**config.mk**
```make
export PLATFORM = asap7
export DESIGN_NAME = add_sub_pipe
export DESIGN_NICKNAME = d
export VERILOG_FILES = /design/src/rtl/add_sub_pipe.sv
export SDC_FILE = /design/constraint.sdc
export NUM_CORES = 1
export LEC_CHECK = 0
export BUFFER_PORTS_ARGS = -buffer_cell BUFx4_ASAP7_75t_R
export CORE_MARGIN = 1
export CORE_UTILIZATION = 50
export CORNER = BC
export CTS_BUF_LIST = BUFx4_ASAP7_75t_R
export DETAILED_ROUTE_END_ITERATION = 8
export PLACE_DENSITY = 0.82
export SLEW_MARGIN = 20
export SYNTH_ARGS = -nofsm -noshare
export SYNTH_HDL_FRONTEND = slang
export SYNTH_SLANG_ARGS = --single-unit
```
**constraint.sdc**
```tcl
# times in ps, capacitances in fF
create_clock -name clk -period 508 [get_ports clk]
set_input_delay 76.2 -clock clk [delete_from_list [all_inputs] [get_ports clk]]
set_output_delay 76.2 -clock clk [all_outputs]
set_load 5 [all_outputs]
```
**src/rtl/add_sub_pipe.sv**
```systemverilog
// add_sub_pipe: pipelined two's-complement adder/subtractor for the EX-stage ALU.
// The carry chain is cut into STAGES slices of CH = WIDTH/STAGES bits. Stage k adds
// slice k and registers it, together with the full operands and the lower sum slices
// already produced (skew), so each slot carries its whole operation down the pipe.
// WIDTH must be a multiple of STAGES, and 1 <= STAGES <= WIDTH.
//
// Handshake (valid/ready): an item moves in when in_valid && in_ready and moves out
// when out_valid && out_ready. The whole pipe advances together whenever the output
// slot is empty or being drained (advance = !out_valid || out_ready), and
// in_ready = advance. On a stall every stage holds, so nothing is dropped, duplicated
// or reordered. Empty slots travel as valid=0 bubbles.
module add_sub_pipe #(
  parameter int WIDTH  = 64,
  parameter int STAGES = 4
) (
  input  logic             clk,
  input  logic             rst,
  input  logic             in_valid,
  output logic             in_ready,
  input  logic [WIDTH-1:0] in_a,
  input  logic [WIDTH-1:0] in_b,
  input  logic             in_sub,
  output logic             out_valid,
  input  logic             out_ready,
  output logic [WIDTH-1:0] out_sum,
  output logic             out_cout,
  output logic             out_ovf,
  output logic             out_zero
);

  localparam int CH = WIDTH / STAGES;

  // Per-stage registered slot contents. b_q already holds B' (inverted for SUB).
  logic             v_q [STAGES];
  logic [WIDTH-1:0] a_q [STAGES];
  logic [WIDTH-1:0] b_q [STAGES];
  logic [WIDTH-1:0] s_q [STAGES];
  logic             c_q [STAGES];
  logic             zero_q;

  // What each stage sees on its input side (stage 0: the ports, stage k: stage k-1).
  logic             src_v [STAGES];
  logic [WIDTH-1:0] src_a [STAGES];
  logic [WIDTH-1:0] src_b [STAGES];
  logic [WIDTH-1:0] src_s [STAGES];
  logic             src_c [STAGES];

  // Next-state of each stage after adding its own slice.
  logic [WIDTH-1:0] s_d [STAGES];
  logic             c_d [STAGES];
  logic             zero_d;
  logic [CH:0]      slice_sum;

  logic advance;

  assign advance  = !v_q[STAGES-1] || out_ready;
  assign in_ready = advance;

  // Route stage inputs and add one CH-bit slice per stage.
  always_comb begin
    slice_sum = '0;
    for (int k = 0; k < STAGES; k++) begin
      src_v[k] = 1'b0;
      src_a[k] = '0;
      src_b[k] = '0;
      src_s[k] = '0;
      src_c[k] = 1'b0;
      s_d[k]   = '0;
      c_d[k]   = 1'b0;
    end
    // SUB is A + ~B + 1: invert B once here and inject the +1 as stage 0 carry-in.
    src_v[0] = in_valid;
    src_a[0] = in_a;
    src_b[0] = in_sub ? ~in_b : in_b;
    src_s[0] = '0;
    src_c[0] = in_sub;
    for (int k = 1; k < STAGES; k++) begin
      src_v[k] = v_q[k-1];
      src_a[k] = a_q[k-1];
      src_b[k] = b_q[k-1];
      src_s[k] = s_q[k-1];
      src_c[k] = c_q[k-1];
    end
    for (int k = 0; k < STAGES; k++) begin
      slice_sum = {1'b0, src_a[k][k*CH +: CH]} + {1'b0, src_b[k][k*CH +: CH]}
                + {{CH{1'b0}}, src_c[k]};
      s_d[k]             = src_s[k];
      s_d[k][k*CH +: CH] = slice_sum[CH-1:0];
      c_d[k]             = slice_sum[CH];
    end
    zero_d = ~|s_d[STAGES-1];
  end

  // Shift the pipe on advance; slot data only loads for valid items so the output
  // slot keeps the last valid result and flags while bubbles pass through.
  always_ff @(posedge clk) begin
    if (rst) begin
      for (int k = 0; k < STAGES; k++) begin
        v_q[k] <= 1'b0;
        a_q[k] <= '0;
        b_q[k] <= '0;
        s_q[k] <= '0;
        c_q[k] <= 1'b0;
      end
      zero_q <= 1'b0;
    end else if (advance) begin
      for (int k = 0; k < STAGES; k++) begin
        v_q[k] <= src_v[k];
        if (src_v[k]) begin
          a_q[k] <= src_a[k];
          b_q[k] <= src_b[k];
          s_q[k] <= s_d[k];
          c_q[k] <= c_d[k];
        end
      end
      if (src_v[STAGES-1]) begin
        zero_q <= zero_d;
      end
    end
  end

  // Final-stage results. Overflow: operands A and B' agree in sign but the sum does not.
  // All final-stage registers reset to 0, so ovf reads 0 out of reset.
  assign out_valid = v_q[STAGES-1];
  assign out_sum   = s_q[STAGES-1];
  assign out_cout  = c_q[STAGES-1];
  assign out_zero  = zero_q;
  assign out_ovf   = (a_q[STAGES-1][WIDTH-1] == b_q[STAGES-1][WIDTH-1]) &&
                     (s_q[STAGES-1][WIDTH-1] != a_q[STAGES-1][WIDTH-1]);

endmodule

```
==> results of run 1 <==
==> final cells by class <==
type / count / share of cell area, %
Clock buffer: 88 / 3.16
Clock inverter: 19 / 0.395
Timing Repair Buffer: 219 / 7.93
Inverter: 124 / 1.91
Sequential cell: 363 / 37.3
Multi-Input combinational cell: 1168 / 47.6
Tap cell: 166 / 1.70
==> placed cells by master (no fill, tap or decap), types with 3 or more instances in the layout <==
master,count
DFFHQNx1,363
OAI21x1,291
BUFx4,288
OR3x1,245
XNOR2x2,139
INVx1,124
OA21x2,74
OAI22x1,70
AO21x1,59
MAJx2,49
AND2x2,38
XOR2x2,35
OR2x2,28
AND3x1,19
NAND2x1,19
INVx2,18
BUFx3,14
OA211x2,11
AND4x1,10
AO221x1,9
AND5x1,9
OA22x2,8
AO32x1,8
NOR2x1,7
AO22x1,7
FAx1,7
AOI21x1,4
OR3x4,3
AOI211x1,3
BUFx6f,3
==> synth_stat cells, drive strengths merged (7+ instances only) <==
| master | count | area, sq um |
|---|---|---|
| INV | 124 | 5.42 |
| AND4 | 10 | 1.02 |
| OA21 | 74 | 7.55 |
| AO21 | 59 | 5.16 |
| OA22 | 8 | 1.17 |
| OAI22 | 70 | 10.2 |
| OR2 | 28 | 2.45 |
| AND5 | 9 | 1.05 |
| AO221 | 9 | 1.31 |
| OAI21 | 291 | 33.9 |
| AO22 | 7 | 0.919 |
| AND3 | 20 | 1.75 |
| AO32 | 8 | 0.933 |
| OA211 | 11 | 1.28 |
| DFFHQN | 363 | 106 |
| XOR2 | 35 | 5.61 |
| OR3 | 250 | 21.9 |
| NAND2 | 19 | 1.66 |
| AND2 | 39 | 3.47 |
| BUF | 131 | 9.86 |
| MAJ | 49 | 6.43 |
| FA | 7 | 1.43 |
| XNOR2 | 139 | 22.3 |
| NOR2 | 9 | 0.787 |
==> state kept, by name, indices dropped and copies added (netlist names) <==
name,count
s_q,160
a_q,97
out_zero,1
b_q,97
v_q,4
c_q,4
==> power groups by stage <==
stage | logic [mW] | registers, mW | clock network (mW)
after global routing | 0.435 | 1.22 | 0.862
after CTS | 0.419 | 1.22 | 0.824
after global placement | 0.413 | 1.25 | 0
after detailed placement | 0.418 | 1.25 | 0
after floorplan | 0.358 | 1.24 | 0
final | 0.419 | 1.22 | 0.816
==> how the worst max path moves through the flow <==
stage | end | from | slack [ps] | cells past startpoint
after floorplan | s_q[0][14] | in_sub | 89 | 16
final | out_zero | a_q[2][48] | 124 | 12
after detailed placement | s_q[0][15] | in_sub | 99 | 11
after global routing | out_zero | a_q[2][48] | 115 | 12
after CTS | out_zero | a_q[2][48] | 127 | 12
after global placement | s_q[0][15] | in_sub | 109 | 11
==> logic make-up after synthesis <==
family	after synthesis
AO/OA/AOI/OAI	551
buffers and inverters	255
XOR/XNOR	174
flip-flops	363
AND/OR/NAND/NOR	387
adder cells (fa/ha/maj)	56
==> per-layer routing <==
metal	wire [microns]	GRT usage, %	vias to the layer above
M7	0	0	-
M2	1950	22.8	9194
M5	175	2.53	0
M3	2480	20.0	832
M6	0	0	0
M4	447	2.76	199
M1	-	-	6498
==> metrics by stage <==
stage	utilization (%)	hold slack (ps)
floorplan	-	33.4
global placement	54.1	33.9
detailed placement	54.1	34.0
CTS	56.1	14.2
global route	56.1	10.2
finish	56.1	19.2
==> summary.txt, run 1 <==
Run status
  • Outcome: complete, no violations

CTS
  • Cts-stage hold buffer count: 0
  • CTS root buf: BUFx4
  • Clock Latency Late Sink: 76 ps
  • CTS HTree Levels: 2
  • Post-CTS Setup Bufs: 0
  • Worst-path clk slew: 15 ps
  • CTS sink cnt: 363
  • CTS-repair resized insts: 0
  • CTS buffer count: 59
  • Longest Clk Path Bufs: 3
  • TritonCTS clock tree: built

Layout
  • Share of layout cells above drive strength 1: 36.4%
  • Final instance area: 284 sq um
  • Multi-input combinational cell area: 135 sq um
  • FF/Latch Area: 106 sq um
  • Final-layout fill cell count: 2334
  • Non-Filler Instances: 2147
  • Nets: 2075
  • # diodes: 0
  • Layout Area Growth over Synthesis: 10.9%

Critical path
  • Worst reg2reg path endpoint: out_zero
  • Reg-to-reg slack, setup: 124 ps
  • Setup crit end kind: register
  • Cell Chain, Critical Path: INVx1 -> FAx1 -> INVx1 -> FAx1 -> AND4x1 -> AND5x1 -> AND5x1 -> AND4x1 -> AND5x1 -> AND5x1 -> AND5x1 -> AO21x1
  • Slowest stage cell, crit path: FAx1
  • Startpoint types: register
  • Critical Path RT: 574 ps
  • Worst flop-to-flop path startpoint: a_q[2][48]
  • Slowest Stage Delay on Critical Path: 51 ps
  • CP delay by family, top: simple AND/OR/NAND/NOR gates
  • Reg2reg path depth: 12
  • Max FO, Critical Path: 2
  • Crit path kind: register to register
  • CP most frequent cell: AND5x1
  • Worst path arrival time: 449 ps
  • Worst Path Buf+Inv: 2

Yosys
  • Avg Cell Area, Syn: 0.143 sq um
  • Post-synthesis cell count: 1786
  • Largest family of logic cells by synthesized area: compound AO/OA/AOI/OAI gates
  • Post-synthesis simple-gate area fraction: 13.4%
  • Mapped Area: 256 sq um
  • Compound-cell area share of the yosys netlist: 25.3%
  • Netlist cell types: 38
  • Top_reg_cell synth: DFFHQNx1
  • Fraction of the mapped netlist area in adder cells: 3.07%
  • Synth Register Bits: 363
  • Asr flop ratio synth: 0%
  • YS warnings: 1
  • Post-synthesis sequential area ratio: 41.3%
  • Synth Net Count: 1926
  • Xor and xnor area share after synthesis: 10.9%

Die
  • Row count: 83
  • Die Ht: 24.6 microns
  • Die W: 24.6 microns
  • Initial Util: 50.6%
  • Core ar.: 506 sq um
  • Die ar.: 607 sq um
  • Io pins: 202

Route
  • Routed WL: 5050 microns
  • Avg WL per Cell: 2.35 microns
  • Vias post-DR: 16700
  • Detailed Routing Iterations Pass 1: 4
  • Initial DRC Count: 418
  • Drt via density: 7.79
  • DRC violations left: 0
  • Final ANT Viol Nets: 0

Worst hold path
  • Min-Delay Path Class: primary input to register
  • Hold_sp: in_a[21]
  • Hold Path Cell Cnt: 2
  • Hold Path End: a_q[0][21]

Power
  • Static Leak: 182 nW
  • Sw Pwr: 0.645 mW
  • Worst vdd ir: 2.47 mV
  • Switching share of power: 26.3%
  • Cell Int Power: 1.81 mW
  • Power per cell area: 8640 mW/mm^2
  • Seq pwr share: 49.6%
  • Logic pwr share: 17.1%
  • Pwr Total: 2.45 mW
  • Clk pwr share: 33.3%

Timing
  • Final setup TNS: 0 ps
  • Clk_skew: 5.49 ps
  • Slew headroom: 28.3%
  • PnR worst setup slack: 124 ps
  • Slew Limit Fails: 0
  • Final Cycle Share: 75.6%
  • Tightest Pin Transition: 230 ps
  • Final min period: 384 ps
  • Final Hold Vio Count: 0
  • Final setup viols: 0
  • Unrepaired setup endpoints after global routing: false
  • Max Fclk: 2600 MHz

Place
  • Cells after DPL: 2039
  • Number of port buffers: 201
  • Post-DP HPWL: 3500 microns
  • Dpl ws: 98.5 ps
  • RD Place Congestion: 0.548
  • Placed Instance Area: 274 sq um

Global route
  • Largest net degree at the start of global routing: 85
  • First-pass GRT wire length: 7960 microns
  • Number of global-route vias before repair: 15700
  • Gr ovfl total: 0
  • Total GRT Usage: 9.87%

Run
  • Max-Cap Viols: 0
Power figures use the tool's default switching activity.
==> run 2, diff against run 1 <==
- PLACE_DENSITY: 0.82 -> 0.85
- clock period: 508 -> 320 ps (I/O delays scaled with it)
==> run 2 against run 1 <==
The run now ends with setup timing unresolved. Final area rose by 4.8%. Via count rose by 5.3%. Clock-buffer cell count fell by 2. First-iteration DRC count rose by 20%. Clock skew rose by 0.63 ps. Register-to-register slack got worse by 140 ps. Utilization rose by 2.7 points. Clock power rose by 53%. Sequential power rose by 59%. Critical path type unchanged. Critical endpoint unchanged.
==> summary.txt, run 2 (synthesized netlist as in run 1, its figures left out) <==
Power
  • Switching share of power: 26.0% (-0.27 points)
  • Worst vdd ir: 3.78 mV (+53%)
  • Sw Pwr: 1.01 mW (+57%)
  • Seq pwr share: 49.7% (about the same)
  • Clk pwr share: 32.1% (-1.2 points)
  • Logic pwr share: 18.2% (+1.1 points)
  • Power per cell area: 13100 mW/mm^2 (+51%)
  • Cell Int Power: 2.88 mW (+59%)
  • Static Leak: 193 nW (+6.4%)

Die
  • Io pins: 202 (unchanged)
  • Core ar.: 506 sq um (unchanged)
  • Die ar.: 607 sq um (unchanged)
  • Die Ht: 24.6 microns (unchanged)
  • Die W: 24.6 microns (unchanged)
  • Initial Util: 50.6% (unchanged)
  • Row count: 83 (unchanged)

Layout
  • Largest regs: s_q (160), a_q (97), b_q (97)
  • Register bank with the most flops: s_q
  • Non-Filler Instances: 2318 (+8.0%)
  • Nets: 2258 (+8.8%)
  • Final Util: 58.9% (+2.7 points)
  • Share of layout cells above drive strength 1: 41.7% (+5.3 points)
  • Most frequent cells in the layout: DFFHQNx1, OAI21x1, BUFx4
  • # diodes: 0 (unchanged)
  • Commonest non-fill, non-tap cell in the layout: DFFHQNx1
  • Layout Area Growth over Synthesis: 16.3%
  • Final-layout fill cell count: 2224 (-4.7%)
  • Max reg flops: 160 (unchanged)

Global route
  • Layer with the highest usage: M2
  • Total GRT Usage: 10.2% (+0.28 points)
  • GR Util M3: 21.2% (+1.2 points)
  • Largest net degree at the start of global routing: 111 (+31%)
  • GR Util M2: 22.5% (-0.34 points)
  • GRT M4 Usage: 2.79% (+0.032 points)
  • Number of global-route vias before repair: 16800 (+7.4%)
  • First-pass GRT wire length: 8240 microns (+3.5%)
  • Gr ovfl total: 0 (unchanged)

Place
  • Number of port buffers: 201 (unchanged)
  • Cells after DPL: 2067 (+1.4%)
  • RD Place Congestion: 0.562 (+2.6%)
  • Post-DP HPWL: 3670 microns (+4.9%)

Worst hold path
  • Hold Path Cell Cnt: 3 (+1)
  • Min-Delay Path Class: primary input to register

CTS
  • TritonCTS clock tree: built
  • CTS root buf: BUFx4
  • CTS sink cnt: 363 (unchanged)
  • CTS buffer count: 60 (+1.7%)
  • Longest Clk Path Bufs: 3 (unchanged)
  • CTS HTree Levels: 2 (unchanged)
  • Clock Latency Late Sink: 77 ps (about the same)
  • Worst-path clk slew: 14 ps (about the same)

Route
  • Routed WL: 5230 microns (+3.6%)
  • Initial DRC Count: 500 (+20%)
  • Avg WL per Cell: 2.25 microns (-4.1%)
  • Drt via density: 7.60 (-2.5%)
  • DRC violations left: 0 (unchanged)
  • Vias post-DR: 17600 (+5.3%)
  • Routed wl M4: 456 microns (+2.0%)
  • Final ANT Viol Nets: 0 (unchanged)
  • WL M3: 2630 microns (+6.2%)
  • M2 Routed Length: 1940 microns (-0.31%)
  • Detailed Routing Iterations Pass 1: 4 (unchanged)

Timing
  • Slew Limit Fails: 0 (unchanged)
  • PnR worst setup slack: -19.1 ps (-143 ps)
  • Tightest Pin Transition: 249 ps (+19.9 ps)
  • Slew headroom: 22.1% (-6.2 points)
  • Max Fclk: 2950 MHz (+13%)
  • Final min period: 339 ps (-44.9 ps)
  • Final Hold Vio Count: 0 (unchanged)
  • Final Cycle Share: 106% (+30 points)
  • Clk_skew: 6.12 ps (+0.627 ps)
  • Final setup viols: 3 (+3)
  • Unrepaired setup endpoints after global routing: true

Critical path
  • Worst Path Buf+Inv: 2 (unchanged)
  • Reg2reg path depth: 12 (unchanged)
  • Max FO, Critical Path: 2 (unchanged)
  • CP delay by family, top: simple AND/OR/NAND/NOR gates
  • Crit path kind: register to register
  • CP most frequent cell: AND5x1
  • Startpoint types: register
  • Stages on worst setup path: 12 (unchanged)
  • Setup crit end kind: register
  • Slowest stage cell, crit path: FAx1
  • Cell Chain, Critical Path: INVx1 -> FAx1 -> INVx1 -> FAx1 -> AND4x1 -> AND5x1 -> AND5x1 -> AND4x1 -> AND5x1 -> AND5x1 -> AND5x1 -> AO21x1
  • Slowest Stage Delay on Critical Path: 43 ps (-8 ps)
  • Critical Path RT: 386 ps (-188 ps)
  • Worst path arrival time: 405 ps (-45 ps)

Run
  • Max-Cap Viols: 0 (unchanged)

Run status
  • Outcome: finished, violations left
  • Failing checks: setup timing
==> run 2: cell count changes in the layout (fill, tap and decap cells not counted), sizes merged <==
cell and change:
BUF +180, INV -9
==> run 2: per-stage QoR <==
step | hold slack [ps] | power (mW) | setup TNS [ps] | cell area, sq um | worst slack (ps)
finish | 6.72 | 3.90 | -28.8 | 298 | -19.1
floorplan | 33.4 | 2.55 | -40.0 | 257 | -19.1
global placement | 33.9 | 2.65 | -13.9 | 277 | -13.9
global route | 0.00545 | 4.00 | -57.1 | 298 | -25.5
detailed placement | 34.1 | 2.66 | -20.2 | 277 | -20.2
CTS | 0.101 | 3.90 | -19.9 | 296 | -15.2
==> run 2: tightest hold or removal path: stages <==
cell and delay [ps]:
BUFx2 11, BUFx4 18, OA21x2 16
==> run 2: power by group through the flow <==
stage	logic, mW	registers, mW	clock network (mW)
floorplan	0.573	1.97	0
global placement	0.658	1.99	0
detailed placement	0.667	1.99	0
CTS	0.705	1.94	1.26
global route	0.736	1.94	1.32
finish	0.710	1.94	1.25
==> run 2: final timing paths <==
check                                start         end  slack, ps
worst max-delay path            b_q[2][48]    out_zero        -19
worst min register to register  a_q[1][63]  a_q[2][63]         30
worst max register to register  b_q[2][48]    out_zero        -19
worst min-delay path              in_a[63]  a_q[0][63]          7
==> run 2: layer usage <==
metal / share of wire [%] / up-vias
M4: 8.7 / 179
M1: - / 6852
M7: 0 / -
M5: 3.8 / 0
M6: 0 / 0
M2: 37 / 9643
M3: 50 / 933
==> run 2: area by class of cell <==
type / instances / area [sq um] / share of cell area [%]
clock buffers: 86 / 8.78 / 2.95
inverters: 124 / 5.47 / 1.84
multi-input cells: 1168 / 135 / 45.4
well taps: 166 / 4.84 / 1.63
clock inverters: 10 / 0.612 / 0.206
flip-flops and latches: 363 / 106 / 35.6
repair buffers: 401 / 36.9 / 12.4
==> run 2: timing repair <==
action	in CTS	in global routing
gates cloned	0	0
resized for setup	2	3
setup endpoints to repair	3	6
setup buffers	5	6
hold endpoints to repair	97	10
pin swaps	5	12
hold buffers	134	10
==> run 3, diff against run 2 <==
- MAX_ROUTING_LAYER: unset -> M5
==> run 3 against run 2 <==
The flow still finishes with violations (setup timing). Routed wire length is 0.82% lower. Final area hardly changed. Clock-buffer cell count is 2 lower. Non-clock buffer count is 3 higher. Largest power group unchanged. Critical endpoint unchanged. Clock power hardly changed. Worst hold slack better by 1.4 ps. Global-route usage is 3.0 points higher. First-iteration DRC count is 7.2% lower. Die area stayed put. Via count is 1.3% lower. Sequential share of layout area hardly changed.
==> summary.txt, run 3 (synthesized netlist as in run 1, its figures left out) <==
CTS
  • TritonCTS clock tree: built
  • CTS sink cnt: 363 (unchanged)
  • CTS root buf: BUFx4
  • Clock Latency Late Sink: 77 ps (about the same)
  • CTS buffer count: 59 (-1.7%)
  • Longest Clk Path Bufs: 3 (unchanged)
  • CTS HTree Levels: 2 (unchanged)
  • Worst-path clk slew: 14 ps (about the same)

Power
  • Sw Pwr: 1.02 mW (+0.78%)
  • Pwr Total: 3.89 mW (about the same)
  • Logic pwr share: 18.2% (about the same)
  • Power per cell area: 13100 mW/mm^2 (-0.13%)
  • Switching share of power: 26.2% (+0.22 points)
  • Static Leak: 193 nW (-0.20%)
  • Clk pwr share: 32.1% (about the same)
  • Cell Int Power: 2.87 mW (-0.37%)
  • Seq pwr share: 49.7% (about the same)
  • Worst vdd ir: 4.15 mV (+9.6%)

Timing
  • Max Fclk: 2980 MHz (+0.97%)
  • Tightest Pin Transition: 265 ps (+16.0 ps)
  • Clk_skew: 5.52 ps (-0.591 ps)
  • Hold Slack: 8.11 ps (+1.39 ps)
  • Slew headroom: 17.1% (-5.0 points)
  • Final Hold Vio Count: 0 (unchanged)
  • Final Cycle Share: 105% (-1.0 points)
  • Unrepaired setup endpoints after global routing: true
  • PnR worst setup slack: -15.8 ps (+3.26 ps)
  • Slew Limit Fails: 0 (unchanged)
  • Final min period: 336 ps (-3.26 ps)
  • Final setup viols: 1 (-2)

Layout
  • Multi-input combinational cell area: 135 sq um (unchanged)
  • Register bank with the most flops: s_q
  • Final-layout fill cell count: 2245 (+0.94%)
  • Non-Filler Instances: 2324 (+0.26%)
  • Largest regs: s_q (160), a_q (97), b_q (97)
  • Max reg flops: 160 (unchanged)
  • Share of layout cells above drive strength 1: 42.0% (+0.30 points)
  • Nets: 2260 (+0.089%)
  • Layout Area Growth over Synthesis: 16.3% (about the same)
  • Commonest non-fill, non-tap cell in the layout: DFFHQNx1
  • # diodes: 0 (unchanged)
  • Most frequent cells in the layout: DFFHQNx1, OAI21x1, BUFx4
  • FF/Latch Area: 106 sq um (unchanged)

Route
  • Detailed Routing Iterations Pass 1: 4 (unchanged)
  • DRC violations left: 0 (unchanged)
  • Routed wl M4: 432 microns (-5.3%)
  • Vias post-DR: 17400 (-1.3%)
  • Drt via density: 7.48 (-1.5%)
  • Routed WL: 5180 microns (-0.82%)
  • M2 Routed Length: 2020 microns (+4.3%)
  • Final ANT Viol Nets: 0 (unchanged)
  • Initial DRC Count: 464 (-7.2%)
  • WL M3: 2560 microns (-2.9%)
  • Avg WL per Cell: 2.23 microns (-1.1%)

Critical path
  • Crit path kind: register to register
  • Critical Path RT: 386 ps (about the same)
  • CP most frequent cell: AND5x1
  • Stages on worst setup path: 12 (unchanged)
  • CP delay by family, top: simple AND/OR/NAND/NOR gates
  • Worst Path Buf+Inv: 2 (unchanged)
  • Slowest stage cell, crit path: DFFHQNx1
  • Setup crit end kind: register
  • Max FO, Critical Path: 2 (unchanged)
  • Reg2reg path depth: 12 (unchanged)
  • Cell Chain, Critical Path: INVx2 -> FAx1 -> INVx1 -> FAx1 -> AND4x1 -> AND5x1 -> AND5x1 -> AND4x1 -> AND5x1 -> AND5x1 -> AND5x1 -> AO21x1
  • Reg-to-reg slack, setup: -16 ps (+3 ps)
  • Startpoint types: register
  • Worst path arrival time: 402 ps (-3 ps)
  • Slowest Stage Delay on Critical Path: 42 ps (about the same)

Place
  • Cells after DPL: 2070 (+0.15%)
  • RD Place Congestion: 0.608 (+8.2%)
  • Number of port buffers: 201 (unchanged)
  • Post-DP HPWL: 3630 microns (-1.1%)

Die
  • Initial Util: 50.6% (unchanged)
  • Die W: 24.6 microns (unchanged)
  • Die Ht: 24.6 microns (unchanged)
  • Core ar.: 506 sq um (unchanged)
  • Die ar.: 607 sq um (unchanged)
  • Row count: 83 (unchanged)
  • Io pins: 202 (unchanged)

Global route
  • Total GRT Usage: 13.1% (+3.0 points)
  • Number of global-route vias before repair: 16500 (-2.0%)
  • Largest net degree at the start of global routing: 134 (+21%)
  • First-pass GRT wire length: 8170 microns (-0.78%)
  • Gr ovfl total: 0 (unchanged)

Worst hold path
  • Min-Delay Path Class: primary input to register
  • Hold Path Cell Cnt: 4 (+1)

Run status
  • Failing checks: setup timing
  • Outcome: finished, violations left

Run
  • Max-Cap Viols: 0 (unchanged)
-- run 3: cell count changes in the layout (fill, tap and decap cells not counted) --
cell / previous run / this run
INVx3: 2 / 0
INVx1: 121 / 118
BUFx2: 144 / 149
BUFx6f: 17 / 15
BUFx4: 286 / 284
INVx2: 11 / 21
-- run 3: routing by layer --
| layer | track usage [%] | vias to the layer above | share of wire (%) |
|---|---|---|---|
| M1 | - | 6860 | - |
| M2 | 23.0 | 9478 | 39 |
| M3 | 20.6 | 860 | 49 |
| M4 | 3.04 | 188 | 8.3 |
| M5 | 2.35 | 0 | 3.3 |
| M6 | - | 0 | 0 |
| M7 | - | - | 0 |
-- run 3: through the flow --
step | utilization [%] | TNS [ps] | area [sq um] | setup slack [ps]
after CTS | 58.5 | -14.9 | 296 | -14.5
after detailed placement | 54.8 | -17.6 | 277 | -17.4
after global placement | 54.8 | -14.1 | 277 | -14.1
after global routing | 58.9 | -31.6 | 298 | -24.6
final | 58.9 | -15.8 | 298 | -15.8
after floorplan | - | -40.0 | 257 | -19.1
-- run 3: power groups by stage --
stage                     Combinational [mW]  Clock (mW)  Sequential (mW)
after floorplan                        0.573           0             1.97
after global placement                 0.660           0             1.99
after detailed placement               0.666           0             1.99
after CTS                              0.703        1.25             1.94
after global routing                   0.736        1.32             1.94
final                                  0.710        1.25             1.94
-- run 3: timing repair --
item	4_1_cts	5_1_grt
gates resized for setup	2	6
endpoints found under the setup margin	3	6
pin swaps	7	12
gates cloned	0	0
hold endpoints to repair	101	19
hold buffers	132	17
setup buffers	0	6
-- run 3: final timing paths --
path | startpoint | end
worst max register to register | b_q[2][48] | out_zero
worst max-delay path | b_q[2][48] | out_zero
worst min-delay path | in_b[31] | b_q[0][31]
worst min register to register | s_q[1][22] | s_q[2][22]
-- run 3: final cells by class --
| class | instances | share of cell area (%) |
|---|---|---|
| multi-input combinational | 1168 | 45.4 |
| inverter | 124 | 1.85 |
| sequential | 363 | 35.5 |
| clock inverter | 15 | 0.294 |
| timing repair buffer | 404 | 12.4 |
| clock buffer | 84 | 2.88 |
| tap | 166 | 1.62 |
-- run 3: worst register-to-register path, stage delays in order (launching register included) --
cell      delay, ps
DFFHQNx1         42
INVx2             9
FAx1             21
INVx1            13
FAx1             40
AND4x1           26
AND5x1           27
AND5x1           28
AND4x1           22
AND5x1           28
AND5x1           28
AND5x1           27
AO21x1           13
